<file path="src/rtl/bcd_pkg.sv">
// Shared constants and types for the BCD-to-binary converter.
// Holds digit width, default sizes, validity and adjust thresholds.
package bcd_pkg;

   localparam int DIG_W    = 4;
   localparam int NDIG_DEF = 3;
   localparam int BW_DEF   = 10;

   localparam logic [DIG_W-1:0] DIG_MAX  = 4'd9;
   localparam logic [DIG_W-1:0] ADJ_TH   = 4'd8;
   localparam logic [DIG_W-1:0] ADJ_CORR = 4'd3;

   typedef enum logic {
      S_IDLE  = 1'b0,
      S_SHIFT = 1'b1
   } state_t;

   function automatic logic digit_bad(
      input logic [DIG_W-1:0] d
   );
      return d > DIG_MAX;
   endfunction

endpackage

</file>
<file path="src/rtl/bcd_digit_sub3.sv">
// One BCD digit adjust for reverse double-dabble.
// Ports: d_i digit after shift, q_o digit minus 3 when d_i >= 8.
module bcd_digit_sub3
   import bcd_pkg::*;
(
   input  logic [DIG_W-1:0] d_i,
   output logic [DIG_W-1:0] q_o
);

   // A shifted digit is >=8 only when a 1 came in from the
   // digit above, so subtracting 3 never wraps below zero.
   assign q_o = (d_i >= ADJ_TH) ? (d_i - ADJ_CORR) : d_i;

endmodule

</file>
<file path="src/rtl/bcd2bin.sv">
// Sequential packed-BCD to binary converter (reverse double-dabble).
// Ports: clk, rst (sync, high), start, bcd_in -> busy, done, bin_out, err.
module bcd2bin
   import bcd_pkg::*;
#(
   parameter int NDIG = NDIG_DEF,
   parameter int BW   = BW_DEF
)(
   input  logic                  clk,
   input  logic                  rst,
   input  logic                  start,
   input  logic [DIG_W*NDIG-1:0] bcd_in,
   output logic                  busy,
   output logic                  done,
   output logic [BW-1:0]         bin_out,
   output logic                  err
);

   localparam int BCD_W = DIG_W * NDIG;
   localparam int CAT_W = BCD_W + BW;
   localparam int CW    = $clog2(BW + 1);

   localparam logic [CW-1:0] CNT_LAST = CW'(BW - 1);
   localparam logic [CW-1:0] CNT_ONE  = CW'(1);

   state_t             state_q, state_d;
   logic [BCD_W-1:0]   bcd_q, bcd_d;
   logic [BW-1:0]      acc_q, acc_d;
   logic [CW-1:0]      cnt_q, cnt_d;
   logic [BW-1:0]      bin_q, bin_d;
   logic               err_q, err_d;
   logic               done_q, done_d;

   logic [CAT_W-1:0]   cat_shr;
   logic [BCD_W-1:0]   bcd_adj;
   logic [BW-1:0]      acc_shr;
   logic [NDIG-1:0]    dig_bad;
   logic               any_bad;

   // One step: LSB of the BCD field falls into the acc MSB.
   assign cat_shr = {bcd_q, acc_q} >> 1;
   assign acc_shr = cat_shr[BW-1:0];

   for (genvar g = 0; g < NDIG; g++) begin : g_dig
      bcd_digit_sub3 u_sub3 (
         .d_i (cat_shr[BW + g*DIG_W +: DIG_W]),
         .q_o (bcd_adj[g*DIG_W +: DIG_W])
      );
      assign dig_bad[g] = digit_bad(bcd_in[g*DIG_W +: DIG_W]);
   end

   assign any_bad = |dig_bad;

   always_comb begin
      state_d = state_q;
      bcd_d   = bcd_q;
      acc_d   = acc_q;
      cnt_d   = cnt_q;
      bin_d   = bin_q;
      err_d   = err_q;
      done_d  = 1'b0;
      unique case (state_q)
         S_IDLE: begin
            if (start) begin
               bcd_d = bcd_in;
               acc_d = '0;
               cnt_d = '0;
               if (any_bad) begin
                  bin_d  = '0;
                  err_d  = 1'b1;
                  done_d = 1'b1;
               end else begin
                  state_d = S_SHIFT;
               end
            end
         end
         S_SHIFT: begin
            bcd_d = bcd_adj;
            acc_d = acc_shr;
            cnt_d = cnt_q + CNT_ONE;
            if (cnt_q == CNT_LAST) begin
               // Result taken from the post-step acc so the
               // BW-th step lands on bin_out in the same edge.
               bin_d   = acc_shr;
               err_d   = 1'b0;
               done_d  = 1'b1;
               state_d = S_IDLE;
            end
         end
         default: begin
            state_d = S_IDLE;
         end
      endcase
   end

   always_ff @(posedge clk) begin
      if (rst) begin
         state_q <= S_IDLE;
         bcd_q   <= '0;
         acc_q   <= '0;
         cnt_q   <= '0;
         bin_q   <= '0;
         err_q   <= 1'b0;
         done_q  <= 1'b0;
      end else begin
         state_q <= state_d;
         bcd_q   <= bcd_d;
         acc_q   <= acc_d;
         cnt_q   <= cnt_d;
         bin_q   <= bin_d;
         err_q   <= err_d;
         done_q  <= done_d;
      end
   end

   assign busy    = (state_q == S_SHIFT);
   assign done    = done_q;
   assign bin_out = bin_q;
   assign err     = err_q;

endmodule
</file>
<file path="config.mk">
export PLATFORM = asap7
export DESIGN_NAME = bcd2bin
export DESIGN_NICKNAME = d
export VERILOG_FILES = /design/src/rtl/bcd_pkg.sv /design/src/rtl/bcd_digit_sub3.sv /design/src/rtl/bcd2bin.sv
export SDC_FILE = /design/constraint.sdc
export NUM_CORES = 1
export LEC_CHECK = 0
export BUFFER_PORTS_ARGS = -buffer_cell BUFx4_ASAP7_75t_R
export CORE_UTILIZATION = 37
export CORNER = BC
export DETAILED_ROUTE_END_ITERATION = 10
export HOLD_SLACK_MARGIN = 6.0
export PLACE_DENSITY_LB_ADDON = 0.08
export SLEW_MARGIN = 20
export SYNTH_ARGS = -nofsm -noshare
export SYNTH_HDL_FRONTEND = slang
export SYNTH_SLANG_ARGS = --single-unit
</file>
<file path="constraint.sdc">
# times in ps, capacitances in fF
create_clock -name clk -period 170 [get_ports clk]
set_input_delay 17 -clock clk [delete_from_list [all_inputs] [get_ports clk]]
set_output_delay 17 -clock clk [all_outputs]
set_load 2 [all_outputs]
</file>
<file path="asap7_excerpts/config.mk">
# Some lines of asap7/config.mk
# A value set with ?= is a default, which the design's own settings replace.
export DONT_USE_CELLS          = *x1p*_ASAP7* *xp*_ASAP7*
export DONT_USE_CELLS          += SDF* ICG*
export PLACE_DENSITY ?= 0.60
export MIN_ROUTING_LAYER       ?= M2
export MIN_CLK_ROUTING_LAYER   ?= M4
export MAX_ROUTING_LAYER       ?= M7
</file>
<file path="asap7_excerpts/tech.lef">
# Some lines of asap7/lef/asap7_tech_1x_201209.lef
LAYER M1
  TYPE ROUTING ;
  DIRECTION VERTICAL ;
  PITCH 0.036 ;
  WIDTH 0.018 ;
END M1
LAYER M2
  TYPE ROUTING ;
  DIRECTION HORIZONTAL ;
  WIDTH 0.018 ;
  PITCH 0.045 0.036 ;
END M2
LAYER M3
  TYPE ROUTING ;
  DIRECTION VERTICAL ;
  PITCH 0.036 ;
  WIDTH 0.018 ;
END M3
LAYER M4
  TYPE ROUTING ;
  DIRECTION HORIZONTAL ;
  PITCH 0.048 ;
  WIDTH 0.024 ;
END M4
LAYER M5
  TYPE ROUTING ;
  DIRECTION VERTICAL ;
  PITCH 0.048 ;
  WIDTH 0.024 ;
END M5
LAYER M6
  TYPE ROUTING ;
  DIRECTION HORIZONTAL ;
  PITCH 0.064 ;
  WIDTH 0.032 ;
END M6
LAYER M7
  TYPE ROUTING ;
  DIRECTION VERTICAL ;
  PITCH 0.064 ;
  WIDTH 0.032 ;
  TYPE ROUTING ;
  DIRECTION VERTICAL ;
END M7
# Some lines of asap7/lef/asap7sc7p5t_28_R_1x_220121a.lef
SITE asap7sc7p5t
  CLASS CORE ;
  SIZE 0.054 BY 0.270 ;
END asap7sc7p5t
</file>
<file path="asap7_excerpts/setRC.tcl">
# Some lines of asap7/setRC.tcl
# Resistance in kohm and capacitance in fF, per um of wire. Final timing uses extracted values instead.
set_layer_rc -layer M2 -resistance 4.62311E-02 -capacitance 1.84542E-01
set_layer_rc -layer M3 -resistance 3.63251E-02 -capacitance 1.53955E-01
set_layer_rc -layer M4 -resistance 2.03083E-02 -capacitance 1.89434E-01
set_layer_rc -layer M5 -resistance 1.93005E-02 -capacitance 1.71593E-01
set_layer_rc -layer M6 -resistance 1.18619E-02 -capacitance 1.76146E-01
set_layer_rc -layer M7 -resistance 1.25311E-02 -capacitance 1.47030E-01
set_wire_rc -signal -resistance 3.23151E-02 -capacitance 1.73323E-01
set_wire_rc -clock -resistance 5.13971E-02 -capacitance 1.44549E-01
</file>
<file path="asap7_excerpts/cells.lib">
/* Excerpt of the cell library that the flow read, with its values unchanged. It holds, for a
   selection of cell families, the type with the most total area after synthesis (run 1). Some cells
   of the worst setup path after synthesis (run 1) are included. Delay tables are given for some
   arcs of that path. All files have the units and conditions of the first. Other cells, attributes
   and tables are omitted. */
/* asap7/lib/NLDM/asap7sc7p5t_INVBUF_RVT_FF_nldm_220122.lib.gz */
library (asap7sc7p5t_INVBUF_RVT_FF_nldm_211120) {
  delay_model : table_lookup;
  capacitive_load_unit (1,ff);
  leakage_power_unit : "1pW";
  time_unit : "1ps";
  voltage_unit : "1V";
  nom_temperature : 0;
  nom_voltage : 0.77;
  operating_conditions (PVT_0P77V_0C) {
    process : 1;
    temperature : 0;
    voltage : 0.77;
  }
  lu_table_template (delay_template_7x7_x1) {
    variable_1 : input_net_transition;
    variable_2 : total_output_net_capacitance;
  }
  cell (BUFx6f_ASAP7_75t_R) {
    area : 0.1458;
    pin (Y) {
      direction : output;
      function : "A";
      timing () {
        related_pin : "A";
        timing_sense : positive_unate;
        timing_type : combinational;
        cell_fall (delay_template_7x7_x1) {
          index_1 ("5, 10, 20, 40, 80, 160, 320");
          index_2 ("2.88, 5.76, 11.52, 23.04, 46.08, 92.16, 184.32");
          values ( \
            "11.6621, 13.293, 16.0337, 20.8956, 30.1405, 48.369, 84.7359", \
            "13.3651, 14.9841, 17.745, 22.5971, 31.841, 50.0699, 86.4332", \
            "16.4406, 18.0847, 20.795, 25.6444, 34.9128, 53.1437, 89.5148", \
            "20.8547, 22.59, 25.426, 30.38, 39.6808, 57.9089, 94.2168", \
            "27.0463, 28.9333, 31.9833, 37.1106, 46.4456, 64.7215, 101.006", \
            "35.7222, 37.8226, 41.1084, 46.4533, 55.8543, 74.0139, 110.301", \
            "48.2373, 50.5824, 54.2681, 60.1279, 69.7688, 87.9994, 124.265" \
          );
        }
      }
    }
    pin (A) {
      direction : input;
      capacitance : 1.33316;
    }
  }
  cell (INVx1_ASAP7_75t_R) {
    area : 0.04374;
    leakage_power () {
      value : 32.6162;
    }
    pin (Y) {
      direction : output;
      function : "!A";
    }
    pin (A) {
      direction : input;
      capacitance : 0.683716;
    }
  }
}
/* asap7/lib/NLDM/asap7sc7p5t_OA_RVT_FF_nldm_211120.lib.gz */
library (asap7sc7p5t_OA_RVT_FF_nldm_211120) {
  cell (OA21x2_ASAP7_75t_R) {
    area : 0.10206;
    leakage_power () {
      value : 118.393;
    }
    pin (Y) {
      direction : output;
      function : "(A1 * B) + (A2 * B)";
    }
    pin (A1) {
      direction : input;
      capacitance : 0.618357;
    }
    pin (A2) {
      direction : input;
      capacitance : 0.64849;
    }
    pin (B) {
      direction : input;
      capacitance : 0.636321;
    }
  }
}
/* asap7/lib/NLDM/asap7sc7p5t_SIMPLE_RVT_FF_nldm_211120.lib.gz */
library (asap7sc7p5t_SIMPLE_RVT_FF_nldm_250407) {
  lu_table_template (delay_template_7x7) {
    variable_1 : input_net_transition;
    variable_2 : total_output_net_capacitance;
  }
  cell (AND5x2_ASAP7_75t_R) {
    area : 0.2916;
    pin (Y) {
      direction : output;
      function : "(A * B * C * D * E)";
      timing () {
        related_pin : "D";
        timing_sense : positive_unate;
        timing_type : combinational;
        cell_fall (delay_template_7x7) {
          index_1 ("5, 10, 20, 40, 80, 160, 320");
          index_2 ("5.76, 11.52, 23.04, 46.08, 92.16, 184.32, 368.64");
          values ( \
            "25.6297, 32.8242, 46.4637, 73.3837, 126.956, 233.965, 447.981", \
            "27.2811, 34.463, 48.1084, 75.0292, 128.597, 235.587, 449.631", \
            "30.6529, 37.8463, 51.4952, 78.4171, 131.979, 239.044, 453.026", \
            "36.9387, 44.1277, 57.7404, 84.6803, 138.259, 245.291, 459.31", \
            "46.3785, 53.697, 67.3899, 94.306, 147.932, 254.948, 468.861", \
            "59.9535, 67.5089, 81.1442, 107.969, 161.619, 268.725, 482.75", \
            "79.8266, 87.7098, 101.598, 128.502, 182.111, 289.182, 503.139" \
          );
        }
      }
    }
    pin (A) {
      direction : input;
      capacitance : 1.08663;
    }
    pin (B) {
      direction : input;
      capacitance : 1.0386;
    }
    pin (C) {
      direction : input;
      capacitance : 1.07039;
    }
    pin (D) {
      direction : input;
      capacitance : 1.03709;
    }
    pin (E) {
      direction : input;
      capacitance : 1.02537;
    }
  }
  cell (NOR2x1_ASAP7_75t_R) {
    area : 0.08748;
    cell_leakage_power : 45.8729;
    leakage_power () {
      value : 45.8729;
    }
    pin (Y) {
      direction : output;
      function : "(!A * !B)";
    }
    pin (A) {
      direction : input;
      capacitance : 1.08944;
    }
    pin (B) {
      direction : input;
      capacitance : 1.10419;
    }
  }
  cell (OR3x1_ASAP7_75t_R) {
    area : 0.08748;
    cell_leakage_power : 72.8067;
    leakage_power () {
      value : 72.8067;
    }
    pin (Y) {
      direction : output;
      function : "(A) + (B) + (C)";
    }
    pin (A) {
      direction : input;
      capacitance : 0.653695;
    }
    pin (B) {
      direction : input;
      capacitance : 0.613187;
    }
    pin (C) {
      direction : input;
      capacitance : 0.646268;
    }
  }
}
/* asap7/lib/NLDM/asap7sc7p5t_SEQ_RVT_FF_nldm_220123.lib */
library (asap7sc7p5t_SEQ_RVT_FF_nldm_220123) {
  cell (DFFHQNx1_ASAP7_75t_R) {
    area : 0.2916;
    leakage_power () {
      value : 150.698;
    }
    pin (QN) {
      direction : output;
      function : "IQN";
    }
    pin (CLK) {
      direction : input;
      capacitance : 0.52201;
    }
    pin (D) {
      direction : input;
      capacitance : 0.62135;
    }
    ff (IQN,IQNN) {
      clocked_on : "CLK";
      next_state : "!D";
    }
  }
}
</file>
The excerpt's cells in the synthesized netlist (run 1)

Cells by type:

| cell             | number | total area (um^2) |
|---|---|---|
| DFFHQNx1         | 38     | 11.081 |
| OA21x2           | 21     | 2.143 |
| OR3x1            | 17     | 1.487 |
| NOR2x1           | 15     | 1.312 |
| INVx1            | 27     | 1.181 |
| AND5x2           | 1      | 0.292 |
| BUFx6f           | 2      | 0.292 |
| other types (19) | 77     | 8.661 |
| all cells        | 198    | 26.448 |

Worst setup path after synthesis (run 1), arc by arc

Ideal clock, no wire load.

Kind: register to register
Launch clock arrival: 0.0 ps

Arcs:

| cell     | timing arc | edges        | input transition (ps) | load (fF) | arc delay (ps) | output arrival (ps) |
|---|---|---|---|---|---|---|
| DFFHQNx1 | CLK -> QN  | rise -> rise | 0.0                   | 2.51      | 39.6           | 39.6 |
| INVx1    | A -> Y     | rise -> fall | 23.7                  | 2.16      | 12.9           | 52.5 |
| AND5x2   | D -> Y     | fall -> fall | 16.0                  | 5.59      | 29.1           | 81.6 |
| OR4x1    | B -> Y     | fall -> fall | 18.3                  | 1.33      | 28.9           | 110.4 |
| BUFx6f   | A -> Y     | fall -> fall | 13.2                  | 11.04     | 18.5           | 129.0 |
| OAI22x1  | B1 -> Y    | fall -> rise | 12.9                  | 0.62      | 10.6           | 139.5 |

Arrival time: 139.5 ps
Data required time: 157.0 ps
Slack: 17.4 ps

==> results.tsv, run 1 <==
metric	value	unit
tightest_slew	55.0	ps
maxSlewHeadroom	82.8	%
clkPwrFrac	33.6	%
p_int	537	µW
grt_pass1_vias	1827	
timing.final.crit_share	96.2	%
max_stage_delay	43	ps
p_leak	0.0195	µW
yosysWarnings	1	
placedCellCount	284	
overflow	0	
synth_seq_cells	38	
synthDistinctLibCells	26	
slew_violations	0	
drv_cap	0	
path_class	reg -> out	
seq_power_share	50.4	%
syn_inst	198	
startpoint_type	register	
fmax	6110	MHz
final-hold-violation-count	0	
syn-num-nets	213	
gp_congestion	0.511	
setup_violations	0	
drtIter0Drc	13	
synthesis.area	26.4	µm²
place_hpwl	348	µm
num_io_pins	28	
endpoint_kind	primary output	
clockBufferDepth	2	
fin_nets	246	
firstDrtPassIters	4	
cp_cell_sequence	INVx1 > BUFx5 > BUFx4	
drive_gt1_share	40.1	%
cts_tree	built	
remaining_drc_errors	0	
layout_commonest_cell	DFFHQNx1	
critical_path_arrival	147	ps
cts_max_level	2	
diodes	0	
crit_slowest_cell	DFFHQNx1	
track_usage	5.78	%
max-vdd-ir-drop	5.81	mV
clock_sinks	38	
totalNegativeSetupSlack	0	ps
root_buffer	BUFx2	
placementRows	31	
period_needed	164	ps
wirelength	474	µm
grt_max_degree	21	
clkTransAtPathRegs	27	ps
coreArea	70.5	µm²
initial_core_util	37.5	%
final_util	45.4	%
status	completed	
grt_pass1_wl	817	µm
clkLatencyLatePin	39	ps
numPortBuffers	27	
whs	9.07	ps
vias	1756	
postSynthAreaPerCell	0.134	µm²
avgViaCountPerCell	5.97	
skew	3.56	ps
required	153	ps
p_per_area	22500	nW/µm²
crit_buf_inv	3	
ys_seq_area_share	41.9	%
layout_common_cells	DFFHQNx1 (38), INVx1 (27), BUFx4 (27)	
cts_buffers	5	
rsz0062_at_grt	false	
hold_class	in -> reg	
p_switching	184	µW
die_x	10.5	µm
routedWlPerCell	1.61	µm
cp_top_family	buffers and inverters	
area_delta_synth_final	20.9	%
combPwrFrac	16.0	%
ant_nets	0	
cp_max_fo	20	
stdcell_count	294	
dieArea	109	µm²
fp.dieH	10.5	µm
switching_share	25.5	%
per-stage QoR:
| stage | worst slack [ps] | area, µm² | total power (µW) |
|---|---|---|---|
| 2_1_floorplan | 17.4 | 26.4 | 464 |
| 3_3_place_gp | 9.23 | 30.9 | 489 |
| 3_5_place_dp | 6.67 | 30.9 | 491 |
| 4_1_cts | 4.61 | 32.0 | 726 |
| 5_1_grt | 0.00493 | 32.0 | 742 |
| 6_report | 6.38 | 32.0 | 721 |
layer usage:
metal / vias to the layer above / wire, µm / global-route usage, %
M7: - / 0 / 0
M6: 0 / 0 / 0
M5: 0 / 14 / 1.80
M4: 14 / 32 / 2.50
M3: 76 / 236 / 12.3
M2: 927 / 190 / 11.5
M1: 739 / - / -
final cells by class:
class	instances	area, µm²
fillers	379	38.5
inverters	27	1.18
flip-flops and latches	38	11.1
multi-input cells	120	13.1
clock inverters	1	0.0729
well taps	62	1.81
clock buffers	7	0.831
repair buffers	39	3.94
repair_timing:
action,in CTS,in global routing
setup endpoints to repair,5,1
setup buffers,1,0
gates resized for setup,1,1
hold buffers,1,0
endpoints found under the hold margin,1,0
cloned,0,0
state kept, by name, indices dropped and copies added (netlist names):
register and count:
busy 1, bin_out 10, err 1, acc_q 9, bcd_q 12, done 1
cnt_q 4
final timing paths:
check / slack, ps / end / start / cells past startpoint
worst min register to register: 34 / bin_out[0] / acc_q[1] / 1
worst max-delay path: 6 / busy / busy / 3
worst max register to register: 7 / bin_out[8] / busy / 6
worst min-delay path: 9 / bcd_q[10] / bcd_in[10] / 4
worst min-delay path: stages:
cell and delay, ps:
BUFx4 16, NAND2x1 6, OA211x2 16, AOI211x1 6
cells by family after synthesis:
logic type	count (synthesis)	share of synthesized area [%]
DFF	38	41.9
and+or+nand+nor	56	20.1
xor gates and xnor gates	4	2.43
buffers and inverters	40	8.65
AOI/OAI and AO/OA	60	26.9
cells in the mapped netlist:
master,instances,area (µm²)
OAI21x1,2,0.233
BUFx2,10,0.729
AND4x1,1,0.102
AO32x1,1,0.117
OAI22x1,10,1.46
AOI211x1,3,0.525
NOR2x1,15,1.31
AND3x1,3,0.262
OA31x2,1,0.219
XNOR2x2,2,0.321
AOI21x1,2,0.233
BUFx6f,2,0.292
OR3x1,17,1.49
AND2x4,2,0.292
OA21x2,21,2.14
NAND2x1,13,1.14
INVx1,27,1.18
OR4x1,2,0.204
NAND2x2,1,0.146
AND2x2,1,0.0875
OA211x2,15,1.75
BUFx3,1,0.0875
AND5x2,1,0.292
DFFHQNx1,38,11.1
AO21x1,5,0.437
XOR2x2,2,0.321
power by group through the flow:
stage          Clock (µW)  Sequential, µW  Combinational, µW
6_report              243             363                115
5_1_grt               257             364                121
4_1_cts               247             363                116
3_5_place_dp            0             377                114
3_3_place_gp            0             377                113
2_1_floorplan           0             375               89.0
(Power assumes the default switching activity.)
==> run 2, diff against run 1 <==
--- a/config.mk
+++ b/config.mk
@@ -6,6 +6,8 @@
 export NUM_CORES = 1
 export LEC_CHECK = 0
 export BUFFER_PORTS_ARGS = -buffer_cell BUFx4_ASAP7_75t_R
+export CELL_PAD_IN_SITES_DETAIL_PLACEMENT = 1
+export CELL_PAD_IN_SITES_GLOBAL_PLACEMENT = 2
 export CORE_UTILIZATION = 37
 export CORNER = BC
 export DETAILED_ROUTE_END_ITERATION = 10
==> run 2 against run 1 <==
Net effect:
- final area decreased by 0.82%
- first-iteration DRC count increased to 3.3 times the previous value
- sequential cell count unchanged
- utilization fell by 0.37 points
- global-route usage grew 0.66 points
- routed wire length up 15%
- clock-buffer cell count decreased by 2
- register-to-register slack about the same
- sequential share of layout area is 0.29 points higher
- die area did not move
==> results.tsv, run 2 (synthesized netlist as in run 1, its figures left out) <==
metric	value	unit	change
cts_buffers	5		unchanged
combPwrFrac	17.7	%	+1.7 points
avgViaCountPerCell	6.18		+3.4%
final_util	45.0	%	-0.37 points
crit_slowest_cell	DFFHQNx1		
routedWlPerCell	1.84	µm	+14%
cp_top_family	simple AND/OR/NAND/NOR gates		
skew	3.68	ps	+0.123 ps
grt_max_degree	23		+9.5%
initial_core_util	37.5	%	unchanged
layout_commonest_cell	DFFHQNx1		
wirelength	544	µm	+15%
firstDrtPassIters	3		-1
tightest_slew	54.6	ps	-0.446 ps
stdcell_count	295		+0.34%
period_needed	163	ps	-0.849 ps
seq_power_share	54.9	%	+4.5 points
grt_pass1_vias	1859		+1.8%
setup_violations	0		unchanged
numPortBuffers	27		unchanged
clkPwrFrac	27.4	%	-6.2 points
p_leak	0.0190	µW	-2.3%
path_class	reg -> reg		
timing.final.crit_share	95.8	%	-0.50 points
clock_sinks	38		unchanged
grt_pass1_wl	888	µm	+8.7%
drtIter0Drc	43		+30
clockBufferDepth	2		unchanged
fp.dieH	10.5	µm	unchanged
drive_gt1_share	40.3	%	+0.26 points
die_x	10.5	µm	unchanged
vias	1822		+3.8%
p_total	661	µW	-8.3%
layout_common_cells	DFFHQNx1 (38), INVx1 (27), BUFx4 (27)		
track_usage	6.44	%	+0.66 points
p_int	467	µW	-13%
cp_max_fo	10		-50%
status	completed		
fmax	6140	MHz	+0.52%
endpoint_kind	register		
rsz0062_at_grt	false		
clkTransAtPathRegs	29	ps	about the same
final-hold-violation-count	0		unchanged
cts_max_level	2		unchanged
totalNegativeSetupSlack	0	ps	unchanged
hold_class	in -> reg		
max-vdd-ir-drop	3.56	mV	-39%
gp_congestion	0.510		-0.22%
p_per_area	20800	nW/µm²	-7.5%
maxSlewHeadroom	82.9	%	+0.14 points
slew_violations	0		unchanged
num_io_pins	28		unchanged
largest-register	bcd_q		
largest_reg_flops	12		unchanged
dieArea	109	µm²	unchanged
critical_path_arrival	190	ps	+44 ps
overflow	0		unchanged
max_stage_delay	49	ps	+7 ps
diodes	0		unchanged
placementRows	31		unchanged
p_switching	195	µW	+6.0%
remaining_drc_errors	0		unchanged
crit_buf_inv	2		-1
fin_nets	247		+0.41%
switching_share	29.4	%	+4.0 points
startpoint_type	register		
drv_cap	0		unchanged
root_buffer	BUFx2		
cp_cell_sequence	INVx1 > AND5x2 > OR4x1 > BUFx6f > OAI22x1		
place_hpwl	385	µm	+10%
coreArea	70.5	µm²	unchanged
area_delta_synth_final	20.0	%	
required	197	ps	+44 ps
cts_tree	built		
ant_nets	0		unchanged
placedCellCount	283		-0.35%
clkLatencyLatePin	40	ps	about the same
## run 2: tightest hold or removal path, delay by kind of cell
family          cells  cell delay, ps
compound gates      2              23
buf+inv             1              16
simple gates        1               6
## run 2: what timing repair did
item                       4_1_cts  5_1_grt
gates resized for setup          1        2
hold buffers                     3        0
hold endpoints to repair         9        0
setup buffers                    1        0
setup endpoints to repair        1        1
## run 2: area by class of cell
type / count / area, µm²
clock inverter: 3 / 0.248
timing repair buffer: 40 / 3.97
inverter: 27 / 1.18
clock buffer: 5 / 0.365
sequential: 38 / 11.1
multi-input combinational: 120 / 13.1
tap: 62 / 1.81
fill: 444 / 38.8
## run 2: power by group through the flow
stage / registers (µW) / logic [µW] / clock network, µW
2_1_floorplan: 375 / 89.0 / 0
3_3_place_gp: 376 / 113 / 0
3_5_place_dp: 377 / 114 / 0
4_1_cts: 363 / 118 / 185
5_1_grt: 364 / 122 / 196
6_report: 363 / 117 / 181
## run 2: metrics by stage
step / setup slack (ps) / hold slack [ps] / area, µm²
2_1_floorplan: 17.4 / 30.9 / 26.4
3_3_place_gp: 12.0 / 35.3 / 30.7
3_5_place_dp: 8.18 / 35.7 / 30.7
4_1_cts: 1.38 / 6.67 / 31.7
5_1_grt: 2.05 / 6.49 / 31.7
6_report: 7.22 / 7.94 / 31.7
## run 2: routing by layer
metal / wire length, µm / up-vias / GRT usage (%)
M6: 0 / 0 / 0
M3: 269 / 65 / 12.6
M2: 223 / 990 / 14.1
M1: - / 741 / -
M7: 0 / - / 0
M4: 25 / 26 / 2.06
M5: 26 / 0 / 2.72
## run 2: worst paths after layout
check	startpoint	to	slack, ps	cells past startpoint
max	cnt_q[0]	bin_out[4]	7	5
max reg2reg	cnt_q[0]	bin_out[4]	7	5
min reg2reg	acc_q[4]	bin_out[3]	36	1
min	bcd_in[10]	bcd_q[10]	8	4
==> run 3, diff against run 2 <==
==> constraint.sdc (replaced) <==
# times in ps, capacitances in fF
create_clock -name clk -period 192 [get_ports clk]
set_input_delay 19.2 -clock clk [delete_from_list [all_inputs] [get_ports clk]]
set_output_delay 19.2 -clock clk [all_outputs]
set_load 2 [all_outputs]
==> run 3 against run 2 <==
Net effect:
- non-clock buffer count down 7
- sequential power down 11%
- critical path depth decreased by 2
- largest cell class unchanged
- sequential share of layout area is 0.77 points higher
- clock-buffer cell count did not move
- power fell by 12%
- global-route usage down 0.31 points
- clock skew increased by 1.2 ps
==> results.tsv, run 3 (synthesized netlist as in run 1, its figures left out) <==
metric	value	unit	change
grt_pass1_vias	1874		+0.81%
drive_gt1_share	38.5	%	-1.8 points
clock_sinks	38		unchanged
routedWlPerCell	1.81	µm	-1.9%
final_util	44.0	%	-0.97 points
skew	4.87	ps	+1.19 ps
period_needed	183	ps	
die_x	10.5	µm	unchanged
placementRows	31		unchanged
combPwrFrac	16.8	%	-0.9 points
overflow	0		unchanged
layout_commonest_cell	DFFHQNx1		
p_int	409	µW	-12%
crit_slowest_cell	DFFHQNx1		
p_switching	170	µW	-13%
slew_violations	0		unchanged
cts-resized-gates	0		-1
area_delta_synth_final	17.4	%	
tightest_slew	68.5	ps	+13.9 ps
path_class	reg -> out		
initial_core_util	37.5	%	unchanged
required	173	ps	-25 ps
seq_power_share	55.6	%	+0.7 points
drv_cap	0		unchanged
track_usage	6.14	%	-0.31 points
fin_nets	240		-2.8%
endpoint_kind	primary output		
cts_max_level	2		unchanged
critical_path_arrival	164	ps	-26 ps
clkTransAtPathRegs	27	ps	about the same
stdcell_count	288		-2.4%
root_buffer	BUFx2		
max_stage_delay	49	ps	about the same
p_per_area	18700	nW/µm²	-11%
avgViaCountPerCell	6.41		+3.8%
firstDrtPassIters	3		unchanged
hold_buffers	0		-3
setup_violations	0		unchanged
p_leak	0.0184	µW	-3.3%
ant_nets	0		unchanged
rsz0062_at_grt	false		
totalNegativeSetupSlack	0	ps	unchanged
numPortBuffers	27		unchanged
layout_common_cells	DFFHQNx1 (38), INVx1 (27), BUFx4 (27)		
fmax	5460	MHz	
final-hold-violation-count	0		unchanged
cp_cell_sequence	INVx1 > BUFx3 > BUFx4		
place_hpwl	360	µm	-6.3%
clkLatencyLatePin	42	ps	about the same
maxSlewHeadroom	78.6	%	-4.3 points
cts_buffers	5		unchanged
gp_congestion	0.495		-2.9%
grt_max_degree	21		-8.7%
largest-register	bcd_q		
max-vdd-ir-drop	3.94	mV	+11%
grt_pass1_wl	873	µm	-1.7%
switching_share	29.4	%	-0.065 points
diodes	0		unchanged
num-fill-cells	451		+1.6%
fp.dieH	10.5	µm	unchanged
cts_tree	built		
vias	1847		+1.4%
drtIter0Drc	21		-51%
startpoint_type	register		
clkPwrFrac	27.6	%	+0.2 points
wirelength	521	µm	-4.2%
dieArea	109	µm²	unchanged
clockBufferDepth	2		unchanged
timing.final.crit_share	95.4	%	
remaining_drc_errors	0		unchanged
cp_max_fo	20		+10
hold_class	in -> reg		
status	completed		
placedCellCount	280		-1.1%
coreArea	70.5	µm²	unchanged
num_io_pins	28		unchanged
cts_setup_buffers	0		-1
largest_reg_flops	12		unchanged
==> run 3: cell types whose count changed in the layout (fill, tap and decap cells not counted), sizes merged <==
| cell | change |
|---|---|
| BUF | -7 |
==> run 3: final timing paths <==
kind | startpoint | endpoint | slack, ps | depth (start not counted)
min reg2reg | bcd_q[0] | bin_out[9] | 35 | 1
min | bcd_in[11] | bcd_q[11] | 8 | 3
max reg2reg | busy | bin_out[4] | 22 | 5
max | busy | busy | 9 | 3
==> run 3: routing by layer <==
layer | up-vias | track usage (%) | wire length [µm]
M1 | 727 | - | -
M2 | 1032 | 13.0 | 215
M3 | 63 | 12.5 | 254
M4 | 25 | 1.87 | 24
M5 | 0 | 2.56 | 26
M6 | 0 | 0 | 0
M7 | - | 0 | 0
==> run 3: power by group through the flow <==
stage / Sequential (µW) / Clock [µW] / Combinational [µW]
after floorplan: 332 / 0 / 78.8
after global placement: 333 / 0 / 96.9
after detailed placement: 333 / 0 / 97.9
after CTS: 322 / 161 / 98.3
after global routing: 323 / 169 / 102
final: 322 / 160 / 97.5
==> run 3: worst max-delay path, delay by kind of cell (launching register included) <==
family	cells	cell delay (ps)
buf+inv	3	73
flops	1	49
==> run 3: final cells by class <==
class                           instances  area [µm²]  share of cell area [%]
Inverter                               27        1.18                    3.80
Timing Repair Buffer                   33        3.28                    10.6
Multi-Input combinational cell        120        13.1                    42.1
Clock inverter                          3       0.248                   0.798
Sequential cell                        38        11.1                    35.7
Tap cell                               62        1.81                    5.82
Clock buffer                            5       0.365                    1.17
==> run 3: stage by stage <==
| stage | hold slack (ps) | power [µW] | setup WS [ps] | area (µm²) |
|---|---|---|---|---|
| final | 8.29 | 579 | 8.79 | 31.0 |
| after global routing | 6.62 | 594 | 1.62 | 31.0 |
| after CTS | 7.29 | 581 | 6.66 | 31.0 |
| after detailed placement | 35.4 | 431 | 27.7 | 30.4 |
| after global placement | 35.4 | 430 | 31.0 | 30.4 |
| after floorplan | 33.1 | 411 | 39.4 | 26.4 |
